$ cat src/rtl/lif_array.sv
// Time-multiplexed array of leaky integrate-and-fire neurons.
// One shared datapath sweeps all neurons, one per clock, per step.
module lif_array #(
    parameter int N_NEURONS   = 8,
    parameter int WIDTH       = 8,
    parameter int REFRAC_BITS = 2,
    parameter bit RESET_SUB   = 1'b0
) (
    input  logic                         clk,
    input  logic                         rst_n,
    input  logic [WIDTH-1:0]             current,
    input  logic                         step,
    input  logic [WIDTH-1:0]             threshold,
    input  logic [REFRAC_BITS-1:0]       refrac,
    input  logic                         beta_we,
    input  logic [$clog2(N_NEURONS)-1:0] beta_addr,
    input  logic [WIDTH-1:0]             beta_data,
    input  logic [$clog2(N_NEURONS)-1:0] state_sel,
    output logic [N_NEURONS-1:0]         spike,
    output logic                         spike_valid,
    output logic                         busy,
    output logic [WIDTH-1:0]             state
);
    localparam int AW = $clog2(N_NEURONS);

    typedef enum logic [1:0] {IDLE, SWEEP, DONE} fsm_e;

    fsm_e                   fsm_q, fsm_d;
    logic [AW-1:0]          idx_q, idx_d;
    logic [WIDTH-1:0]       cur_q, cur_d;
    logic [WIDTH-1:0]       thr_q, thr_d;
    logic [REFRAC_BITS-1:0] ref_q, ref_d;

    logic [WIDTH-1:0]       u_q    [N_NEURONS];
    logic [WIDTH-1:0]       u_d    [N_NEURONS];
    logic [WIDTH-1:0]       beta_q [N_NEURONS];
    logic [WIDTH-1:0]       beta_d [N_NEURONS];
    logic [REFRAC_BITS-1:0] r_q    [N_NEURONS];
    logic [REFRAC_BITS-1:0] r_d    [N_NEURONS];

    logic [N_NEURONS-1:0]   shadow_q, shadow_d;
    logic [N_NEURONS-1:0]   spike_q, spike_d;
    logic                   spike_valid_q, spike_valid_d;
    logic                   busy_q, busy_d;
    logic [WIDTH-1:0]       state_q, state_d;

    logic [WIDTH-1:0]       u_cur, beta_cur;
    logic [REFRAC_BITS-1:0] r_cur;
    logic [2*WIDTH-1:0]     prod;
    logic [2*WIDTH:0]       sum_full;
    logic [WIDTH-1:0]       sum;
    logic                   fire;
    logic [WIDTH-1:0]       new_u;
    logic [REFRAC_BITS-1:0] new_r;
    logic                   new_spk;

    // Shared neuron datapath; sum is kept wide so saturation sees every carry.
    always_comb begin
        u_cur    = u_q[idx_q];
        beta_cur = beta_q[idx_q];
        r_cur    = r_q[idx_q];
        prod     = {{WIDTH{1'b0}}, u_cur} * {{WIDTH{1'b0}}, beta_cur};
        sum_full = {1'b0, prod >> WIDTH} + {{(WIDTH+1){1'b0}}, cur_q};
        sum      = (|sum_full[2*WIDTH:WIDTH]) ? '1 : sum_full[WIDTH-1:0];
        fire     = (sum >= thr_q);
        new_u    = sum;
        new_r    = r_cur;
        new_spk  = 1'b0;
        if (r_cur != '0) begin
            new_u = '0;
            new_r = r_cur - 1'b1;
        end else if (fire) begin
            new_u   = RESET_SUB ? (sum - thr_q) : '0;
            new_r   = ref_q;
            new_spk = 1'b1;
        end
    end

    always_comb begin
        fsm_d         = fsm_q;
        idx_d         = idx_q;
        cur_d         = cur_q;
        thr_d         = thr_q;
        ref_d         = ref_q;
        u_d           = u_q;
        r_d           = r_q;
        beta_d        = beta_q;
        shadow_d      = shadow_q;
        spike_d       = spike_q;
        spike_valid_d = 1'b0;
        busy_d        = busy_q;
        state_d       = u_q[state_sel];
        if (beta_we) begin
            beta_d[beta_addr] = beta_data;
        end
        unique case (fsm_q)
            IDLE: begin
                if (step) begin
                    cur_d  = current;
                    thr_d  = threshold;
                    ref_d  = refrac;
                    idx_d  = '0;
                    busy_d = 1'b1;
                    fsm_d  = SWEEP;
                end
            end
            SWEEP: begin
                u_d[idx_q]      = new_u;
                r_d[idx_q]      = new_r;
                shadow_d[idx_q] = new_spk;
                if (idx_q == AW'(N_NEURONS - 1)) begin
                    fsm_d = DONE;
                end else begin
                    idx_d = idx_q + 1'b1;
                end
            end
            DONE: begin
                spike_d       = shadow_q;
                spike_valid_d = 1'b1;
                busy_d        = 1'b0;
                fsm_d         = IDLE;
            end
            default: begin
                fsm_d = IDLE;
            end
        endcase
    end

    always_ff @(posedge clk or negedge rst_n) begin
        if (!rst_n) begin
            fsm_q         <= IDLE;
            idx_q         <= '0;
            cur_q         <= '0;
            thr_q         <= '0;
            ref_q         <= '0;
            for (int i = 0; i < N_NEURONS; i++) begin
                u_q[i]    <= '0;
                r_q[i]    <= '0;
                beta_q[i] <= '1;
            end
            shadow_q      <= '0;
            spike_q       <= '0;
            spike_valid_q <= 1'b0;
            busy_q        <= 1'b0;
            state_q       <= '0;
        end else begin
            fsm_q         <= fsm_d;
            idx_q         <= idx_d;
            cur_q         <= cur_d;
            thr_q         <= thr_d;
            ref_q         <= ref_d;
            u_q           <= u_d;
            r_q           <= r_d;
            beta_q        <= beta_d;
            shadow_q      <= shadow_d;
            spike_q       <= spike_d;
            spike_valid_q <= spike_valid_d;
            busy_q        <= busy_d;
            state_q       <= state_d;
        end
    end

    assign spike       = spike_q;
    assign spike_valid = spike_valid_q;
    assign busy        = busy_q;
    assign state       = state_q;
endmodule

$ cat config.mk
export PLATFORM = ihp-sg13g2
export DESIGN_NAME = lif_array
export DESIGN_NICKNAME = d
export VERILOG_FILES = /design/src/rtl/lif_array.sv
export SDC_FILE = /design/constraint.sdc
export NUM_CORES = 1
export LEC_CHECK = 0
export BUFFER_PORTS_ARGS = -buffer_cell sg13g2_buf_4
export CAP_MARGIN = 25
export CORE_ASPECT_RATIO = 0.9
export CORE_MARGIN = 25
export CORE_UTILIZATION = 54
export CTS_BUF_LIST = sg13g2_buf_2 sg13g2_buf_4 sg13g2_buf_8
export CTS_CLUSTER_DIAMETER = 120
export DETAILED_ROUTE_END_ITERATION = 7
export PLACE_DENSITY_LB_ADDON = 0.2
export REMOVE_ABC_BUFFERS = 1
export SYNTH_ARGS = -nofsm -noshare
export SYNTH_HDL_FRONTEND = slang
export SYNTH_SLANG_ARGS = --single-unit
export TNS_END_PERCENT = 10
$ cat constraint.sdc
create_clock -name clk -period 5.2 [get_ports clk]
set_input_delay 0.26 -clock clk [delete_from_list [all_inputs] [get_ports clk]]
set_output_delay 0.26 -clock clk [all_outputs]
set_load 0.01 [all_outputs]
==> results of run 1 <==
## worst min path at each step
| stage | start | cells after the start | slack, ns | end |
|---|---|---|---|---|
| 2_1_floorplan | beta_q[18]$_DFFE_PN1P_ | 2 | 0.26 | beta_q[18]$_DFFE_PN1P_ |
| 3_3_place_gp | beta_q[52]$_DFFE_PN1P_ | 2 | 0.27 | beta_q[52]$_DFFE_PN1P_ |
| 3_5_place_dp | r_q[15]$_DFFE_PN0P_ | 2 | 0.28 | r_q[15]$_DFFE_PN0P_ |
| 4_1_cts | current[0] | 3 | 0.09 | cur_q[0]$_DFFE_PN0P_ |
| 5_1_grt | threshold[1] | 3 | 0.08 | thr_q[1]$_DFFE_PN0P_ |
| 6_report | threshold[7] | 3 | 0.11 | thr_q[7]$_DFFE_PN0P_ |
## synth_stat cells (6+ instances only)
library cell	number	area (sq um)
buf_8	6	142
nor4_1	6	65.3
nand2_1	225	1630
nand3b_1	6	76.2
buf_2	14	127
dfrbpq_1	193	9450
and2_1	23	209
o21ai_1	200	1810
a221oi_1	22	319
buf_1	78	566
inv_1	32	174
nor2_1	85	617
xnor2_1	68	987
buf_4	13	189
a21oi_1	59	535
xor2_1	16	232
a21o_1	23	292
nor3_1	17	154
nand4_1	9	98.0
a22oi_1	17	184
nand2b_1	37	336
mux2_1	63	1140
nor2b_1	39	354
mux4_1	52	1980
and4_1	8	116
nand3_1	35	318
and3_1	7	88.9
or2_1	30	272
## repair_timing
item | in CTS | in global routing
setup buffers | 5 | 52
endpoints found under the setup margin | 56 | 88
pin swaps | 5 | 37
gates resized for setup | 2 | 52
## state kept, by name, summed over array words and instances (netlist names)
name         count
beta_q          64
u_q             64
r_q             16
cur_q            8
shadow_q         8
spike            8
state            8
thr_q            8
idx_q            3
fsm_q            2
ref_q            2
busy             1
spike_valid      1
## per-layer routing
metal   track usage, %  part of all wire [%]
Metal4          0.0646                   2.2
Metal3            14.5                    47
Metal5               0                     0
Metal2            20.4                    51
## cell type report
class / instances / area (sq um) / area share (%)
sequential: 193 / 9460 / 37.1
clock buffer: 49 / 1160 / 4.53
multi-input combinational: 1074 / 12400 / 48.5
inverter: 33 / 185 / 0.725
timing repair buffer: 241 / 2330 / 9.12
clock inverter: 1 / 5.44 / 0.0213
## cell families (layout without fill, tap and decap cells)
family | after synthesis | in the layout
compound gates | 326 | 326
xor+xnor | 84 | 84
buf+inv | 146 | 324
flops | 193 | 193
mux | 116 | 116
simple gates | 548 | 548
## critical path, delay by kind of cell, from the launching register on
kind	cells	cell delay [ns]
muxes	3	0.64
AOI/OAI and AO/OA	10	1.19
DFF	1	0.26
xor gates and xnor gates	3	0.54
buffers and inverters	10	1.18
and+or+nand+nor	9	1.04
## metrics by stage
step / hold WS [ns] / utilization (%) / instance area (sq um)
floorplan: 0.262 / - / 21900
global placement: 0.271 / 56.5 / 23600
detailed placement: 0.276 / 56.5 / 23600
CTS: 0.0908 / 59.5 / 24900
global route: 0.0779 / 61.0 / 25500
finish: 0.111 / 61.0 / 25500
==> flow_summary.ini, run 1 <==
[critical_path]
r2r-start = idx_q[0]$_DFFE_PN0P_
cp_common_cell = buf_1
crit_start = idx_q[0]$_DFFE_PN0P_
r2r_end = r_q[13]$_DFFE_PN0P_
crit_arrival_ns = 5.15
r2r_slack_ns = 0.24
worstSetupPathType = reg2reg
worst_setup_path_start_kind = flop
worst_setup_path_end_kind = flop
path_max_fanout = 8
reg2reg_depth = 35
crit_slowest_cell = dfrbpq_2
endpoint = r_q[13]$_DFFE_PN0P_
slowest_delay_ns = 0.26
cp_data_required_time_ns = 5.38

[timing]
setup_slack_ns = 0.235
fmax_ghz = 0.201
fin_crit_sh_pct = 95.5
finalClockSkew_ns = 0.00889
drv_fanout = 1
drv_slew = 0
relSlewSlack_pct = 80.5
setup_viol = 0
hold_viol = 0
worstMarginPinSlew_ns = 0.490
finalCriticalPeriod_ns = 4.96
tns_ns = 0

[floorplan]
die_w_um = 267
die_height_um = 246
rows = 51
core-area_sq_mm = 0.0418
nWellTaps = 0
ioPinCount = 54
dieArea_sq_mm = 0.0657
start_util_pct = 54.9

[finish]
drive_gt1_share_pct = 12.2
fill_cells = 2146
final_cells = 1591
layout_common_cells = 223 x nand2_1, 200 x o21ai_1, 191 x dfrbpq_1, 150 x buf_1, 81 x nor2_1
nets = 1628
area_growth_pct = 11.0
diodes = 0
layout_commonest_cell = nand2_1

[global_routing]
grt_pass1_vias = 10700
grt_pass1_wl_um = 69400
grt-ovfl-total = 0
grtUsageTotal_pct = 8.61
antenna_found_initial = 0
grt_max_degree = 17

[cts]
cts_tree = done
cts_htree_levels = 5
cts.sinks = 193
postCtsHoldBufs = 0
clkSlewWorstSetupHoldPaths_ns = 0.03
insertion_delay_ns = 0.31
clockRootBuffer = buf_8
cts_made_buffers = 49
clockBufferDepth = 3

[routing]
wl_metal2_um = 22400
wl_per_cell_um = 27.5
metal4_length_um = 957
vias_per_cell = 6.70
final_antenna_net_count = 0
drtIter0Drc = 508
routed_wl_um = 43800
drc = 0
metal3WireLength_um = 20400
vias = 10700
first_pass_iters = 5

[synth]
synth_comb_area_leader = simple AND/OR/NAND/NOR gates
netlist_instances = 1413
synth_xor_area_share_pct = 5.31
syn_area_sq_mm = 0.0230
yosysWarningCount = 1
synth_ff_type = dfrbpq_1
muxShareOfSynthArea_pct = 13.7
ys_ff_latch = 193
ys_types = 39
ys_seq_area_share_pct = 41.1
avgSynthCellArea_sq_um = 16.3
synth_compound_area_share_pct = 14.0
synthSimpleGateAreaFrac_pct = 20.2

[placed_design]
dpl.hpwl_um = 33500
gp_congestion = 0.488
placedCellCount = 1484
dp_slack_ns = -0.101
io_buffers = 53

[outcome]
status = finished with violations
violations = fanout limit

[min_path]
min_path_type = in2reg

[run]
drv_cap = 0
Power of run 1 is left out: the tool's default activity adds up to more than one toggle a clock period on the data nets, which glitch-free logic cannot reach.
==> inputs of run 2 (changes only) <==
--- a/config.mk
+++ b/config.mk
@@ -13,9 +13,9 @@
 export CTS_BUF_LIST = sg13g2_buf_2 sg13g2_buf_4 sg13g2_buf_8
 export CTS_CLUSTER_DIAMETER = 120
 export DETAILED_ROUTE_END_ITERATION = 7
+export MAX_ROUTING_LAYER = Metal4
 export PLACE_DENSITY_LB_ADDON = 0.2
 export REMOVE_ABC_BUFFERS = 1
 export SYNTH_ARGS = -nofsm -noshare
 export SYNTH_HDL_FRONTEND = slang
 export SYNTH_SLANG_ARGS = --single-unit
-export TNS_END_PERCENT = 10
==> run 2 against run 1 <==
Net effect: the flow still finishes with violations (fanout limit); wire length hardly changed; critical path depth is 1 higher; first-iteration DRC count increased by 4.9%; worst hold slack improved by 0.00090 ns; global-route usage is 3.3 points higher; utilization barely moved; clock skew shrank 0.00069 ns; register-to-register slack improved by 0.03 ns; fmax is 0.58% higher; worst setup slack better by 0.029 ns; highest routed layer unchanged.
==> flow_summary.ini, run 2 (same netlist as run 1, synthesis figures left out) <==
[outcome]
status = finished with violations
violations = fanout limit

[finish]
nets = 1630
largestRegisters = beta_q x64, u_q x64, r_q x16
layout_common_cells = 224 x nand2_1, 200 x o21ai_1, 191 x dfrbpq_1, 153 x buf_1, 82 x nor2_1
diodes = 0
area_growth_pct = 11.0
layout_commonest_cell = nand2_1
fin_area_sq_mm = 0.0255
drive_gt1_share_pct = 12.0

[timing]
whs_ns = 0.112
relSlewSlack_pct = 81.1
hold_viol = 0
finalCriticalPeriod_ns = 4.94
setup_viol = 0
finalClockSkew_ns = 0.00820
drv_fanout = 1
fmax_ghz = 0.203
fin_crit_sh_pct = 94.9
worstMarginPinSlew_ns = 0.475
drv_slew = 0
setup_slack_ns = 0.264

[floorplan]
ioPinCount = 54
dieArea_sq_mm = 0.0657
rows = 51
die_w_um = 267
die_height_um = 246
nWellTaps = 0
core-area_sq_mm = 0.0418
start_util_pct = 54.9

[routing]
top_layer_used = Metal4
metal4_length_um = 1030
drc = 0
drtIter0Drc = 533
routed_wl_um = 43800
vias = 10700
wl_metal2_um = 22300
final_antenna_net_count = 0
wl_per_cell_um = 27.5
vias_per_cell = 6.71
metal3WireLength_um = 20500
first_pass_iters = 5

[cts]
clockRootBuffer = buf_8
cts.sinks = 193
postCtsHoldBufs = 0
clockBufferDepth = 3
cts_made_buffers = 49
cts_tree = done
cts_htree_levels = 5
insertion_delay_ns = 0.31
clkSlewWorstSetupHoldPaths_ns = 0.03

[critical_path]
crit_arrival_ns = 5.12
slowest_delay_ns = 0.24
endpoint = r_q[13]$_DFFE_PN0P_
worst_setup_path_start_kind = flop
r2r-start = idx_q[0]$_DFFE_PN0P_
cp_data_required_time_ns = 5.38
reg2reg_depth = 36
crit_start = idx_q[0]$_DFFE_PN0P_
r2r_end = r_q[13]$_DFFE_PN0P_
r2r_slack_ns = 0.26
crit_slowest_cell = dfrbpq_2
worst_setup_path_end_kind = flop
cp_common_cell = buf_1
path_max_fanout = 8
worstSetupPathType = reg2reg

[min_path]
min_path_type = in2reg

[global_routing]
grtUsageTotal_pct = 11.9
antenna_found_initial = 0
grt_pass1_vias = 10800
grt_max_degree = 17
grt_pass1_wl_um = 69500
grt-ovfl-total = 0

[placed_design]
dpl.hpwl_um = 33500
io_buffers = 53
dp_slack_ns = -0.101
dpl_cell_area_sq_mm = 0.0236
gp_congestion = 0.600

[run]
drv_cap = 0
## run 2: changes by cell type in the layout (fill, tap and decap cells not counted), sizes merged
cell  delta
buf      +2
## run 2: what timing repair did
| item | CTS | global route |
|---|---|---|
| setup buffers | 5 | 54 |
| resized for setup | 2 | 49 |
| setup endpoints to repair | 56 | 88 |
| pin swaps | 5 | 36 |
## run 2: critical path: cells and delay by family (launching register included)
kind / cells / cell delay, ns
buffers and inverters: 12 / 1.37
AO/OA/AOI/OAI: 10 / 1.20
AND/OR/NAND/NOR: 9 / 1.13
multiplexers: 3 / 0.53
XOR/XNOR: 2 / 0.34
flip-flops: 1 / 0.24
## run 2: layout make-up
class | instances | area [sq um]
fill | 2157 | 16300
sequential | 193 | 9460
timing repair buffer | 243 | 2320
multi-input combinational | 1074 | 12400
clock inverter | 1 | 5.44
clock buffer | 49 | 1160
inverter | 33 | 185
## run 2: routing by layer
layer / GRT usage (%) / vias up
Metal5: - / -
Metal4: 0.103 / 0
Metal3: 14.5 / 182
Metal2: 20.4 / 5034
Metal1: - / 5476
## run 2: worst min-delay path by stage
stage,from,to,slack (ns),cells after the start
2_1_floorplan,beta_q[18]$_DFFE_PN1P_,beta_q[18]$_DFFE_PN1P_,0.26,2
3_3_place_gp,beta_q[52]$_DFFE_PN1P_,beta_q[52]$_DFFE_PN1P_,0.27,2
3_5_place_dp,r_q[15]$_DFFE_PN0P_,r_q[15]$_DFFE_PN0P_,0.28,2
4_1_cts,current[0],cur_q[0]$_DFFE_PN0P_,0.09,3
5_1_grt,threshold[1],thr_q[1]$_DFFE_PN0P_,0.08,3
6_report,threshold[7],thr_q[7]$_DFFE_PN0P_,0.11,3
## run 2: through the flow
stage	std cells	setup TNS, ns	util [%]
2_1_floorplan	1300	-17.42	-
3_3_place_gp	1484	0	56.5
3_5_place_dp	1484	-3.87	56.5
4_1_cts	1539	0	59.5
5_1_grt	1593	-0.871	61.0
6_report	1593	0	61.0
Power of run 2 is left out for the same reason.
==> inputs of run 3 (changes only) <==
--- a/config.mk
+++ b/config.mk
@@ -5,6 +5,7 @@
 export SDC_FILE = /design/constraint.sdc
 export NUM_CORES = 1
 export LEC_CHECK = 0
+export ABC_AREA = 1
 export BUFFER_PORTS_ARGS = -buffer_cell sg13g2_buf_4
 export CAP_MARGIN = 25
 export CORE_ASPECT_RATIO = 0.9
==> run 3 against run 2 <==
Net effect: the flow still finishes with violations (fanout limit); clock skew rose by 0.00065 ns; utilization about the same; register-to-register slack improved by 0.19 ns; synthesized area shrank 2.2%; clock-buffer cell count did not move; first-iteration DRC count is 11% higher; worst setup slack improved by 0.19 ns; wire length decreased by 0.39%; sequential cell count did not move.
==> flow_summary.ini, run 3 <==
[cts]
cts_htree_levels = 5
cts_made_buffers = 49
insertion_delay_ns = 0.31
postCtsHoldBufs = 0
cts.sinks = 193
clockRootBuffer = buf_8
cts_tree = done
clockBufferDepth = 3
clkSlewWorstSetupHoldPaths_ns = 0.03

[critical_path]
worstSetupPathType = reg2reg
cp_data_required_time_ns = 5.39
path_buf_inv = 5
crit_slowest_cell = nor4_2
worst_setup_path_start_kind = flop
cp_top_family = simple AND/OR/NAND/NOR gates
crit_arrival_ns = 4.94
cp_common_cell = nand2_2
path_max_fanout = 8
worst_setup_path_end_kind = flop
slowest_delay_ns = 0.33

[finish]
fin_area_sq_mm = 0.0247
layout_common_cells = 388 x nand2_1, 201 x nor2_1, 192 x dfrbpq_1, 129 x buf_1, 123 x inv_1
largestRegisters = beta_q x64, u_q x64, r_q x16
final_cells = 1810
drive_gt1_share_pct = 16.0
layout_commonest_cell = nand2_1
nets = 1847
area_growth_pct = 10.0
diodes = 0

[routing]
vias = 11000
metal4_length_um = 1410
drtIter0Drc = 589
final_antenna_net_count = 0
routed_wl_um = 43600
drc = 0
metal3WireLength_um = 19300
wl_per_cell_um = 24.1
first_pass_iters = 5
vias_per_cell = 6.05
wl_metal2_um = 22900

[synth]
synth_compound_area_share_pct = 14.3
yosysWarningCount = 1
synth_top_area_share_pct = 42.1
ys_ff_latch = 193
synthMostInstantiatedCell = nand2_1
netlist_instances = 1626
synth_ff_type = dfrbpq_1
ys_seq_area_share_pct = 42.1
synth_largest_area_cell = dfrbpq_1
avgSynthCellArea_sq_um = 13.8
syn_area_sq_mm = 0.0225
synth_common_cells = 390 x nand2_1, 204 x nor2_1, 193 x dfrbpq_1
synth_comb_area_leader = simple AND/OR/NAND/NOR gates
muxShareOfSynthArea_pct = 1.37
synth_area_leaders = dfrbpq_1 42%, nand2_1 13%, nor2_1 6.6%
synth_xor_area_share_pct = 4.33
ys_types = 35
synthSimpleGateAreaFrac_pct = 29.7

[timing]
fin_crit_sh_pct = 91.3
finalCriticalPeriod_ns = 4.75
worstMarginPinSlew_ns = 0.507
hold_viol = 0
drv_fanout = 1
relSlewSlack_pct = 79.8
drv_slew = 0
setup_viol = 0
fmax_ghz = 0.211
finalClockSkew_ns = 0.00884
setup_slack_ns = 0.455

[floorplan]
nWellTaps = 0
start_util_pct = 55.4
core-area_sq_mm = 0.0406
die_w_um = 265
die_height_um = 244
dieArea_sq_mm = 0.0645
ioPinCount = 54
rows = 50

[placed_design]
io_buffers = 53
dpl.hpwl_um = 33600
gp_congestion = 0.608
dpl_cell_area_sq_mm = 0.0231
placedCellCount = 1727
dp_slack_ns = 0.0763

[global_routing]
grtUsageTotal_pct = 12.4
grt_pass1_vias = 11000
grt_max_degree = 17
grt-ovfl-total = 0
antenna_found_initial = 0
grt_pass1_wl_um = 69400

[outcome]
status = finished with violations
violations = fanout limit

[run]
drv_cap = 0

[min_path]
min_path_type = in2reg
## run 3: stage by stage
step | util [%] | TNS [ns] | hold slack, ns
finish | 60.9 | 0 | 0.116
global route | 60.9 | -0.901 | 0.0727
detailed placement | 56.9 | 0 | 0.282
floorplan | - | 0 | 0.266
CTS | 59.7 | 0 | 0.0931
global placement | 56.9 | 0 | 0.277
## run 3: cell families (layout without fill, tap and decap cells)
| kind of cell | after synthesis | after routing |
|---|---|---|
| flip-flops | 193 | 193 |
| multiplexers | 17 | 17 |
| AND/OR/NAND/NOR | 835 | 835 |
| AO/OA/AOI/OAI | 306 | 306 |
| XOR/XNOR | 67 | 67 |
| buffers and inverters | 208 | 392 |
## run 3: repair_timing
item / 4_1_cts / 5_1_grt
endpoints found under the setup margin: 0 / 88
gates resized for setup: 0 / 18
setup buffers: 0 / 33
## run 3: routing by layer
metal	share of wire (%)	global-route usage, %
Metal2	53	21.9
Metal3	44	14.6
Metal4	3.2	0.102
Metal5	0	-
## run 3: worst register-to-register path, delay by kind of cell, from the launching register on
| kind | cells | stage delay, ns |
|---|---|---|
| AND/OR/NAND/NOR | 22 | 2.20 |
| XOR/XNOR | 8 | 1.20 |
| buffers and inverters | 5 | 0.64 |
| AO/OA/AOI/OAI | 3 | 0.32 |
| flip-flops | 1 | 0.26 |
## run 3: path summary, 6_finish.rpt
kind,from,endpoint,slack [ns],cells after the start
worst max-delay path,idx_q[0]$_DFFE_PN0P_,r_q[13]$_DFFE_PN0P_,0.45,38
worst min-delay path,threshold[6],thr_q[6]$_DFFE_PN0P_,0.12,3
worst max register to register,idx_q[0]$_DFFE_PN0P_,r_q[13]$_DFFE_PN0P_,0.45,38
worst min register to register,beta_q[62]$_DFFE_PN1P_,beta_q[62]$_DFFE_PN1P_,0.29,2
max in group asynchronous,rst_n,state[0]$_DFF_PN0_,3.80,6
min in group asynchronous,rst_n,shadow_q[2]$_DFFE_PN0P_,0.15,1
## run 3: area by class of cell
| class | instances | area [sq um] |
|---|---|---|
| fill | 2229 | 15800 |
| clock buffer | 49 | 1160 |
| timing repair buffer | 211 | 2160 |
| sequential | 193 | 9460 |
| multi-input combinational | 1225 | 11200 |
| inverter | 131 | 744 |
| clock inverter | 1 | 5.44 |
Power of run 3 is left out for the same reason.
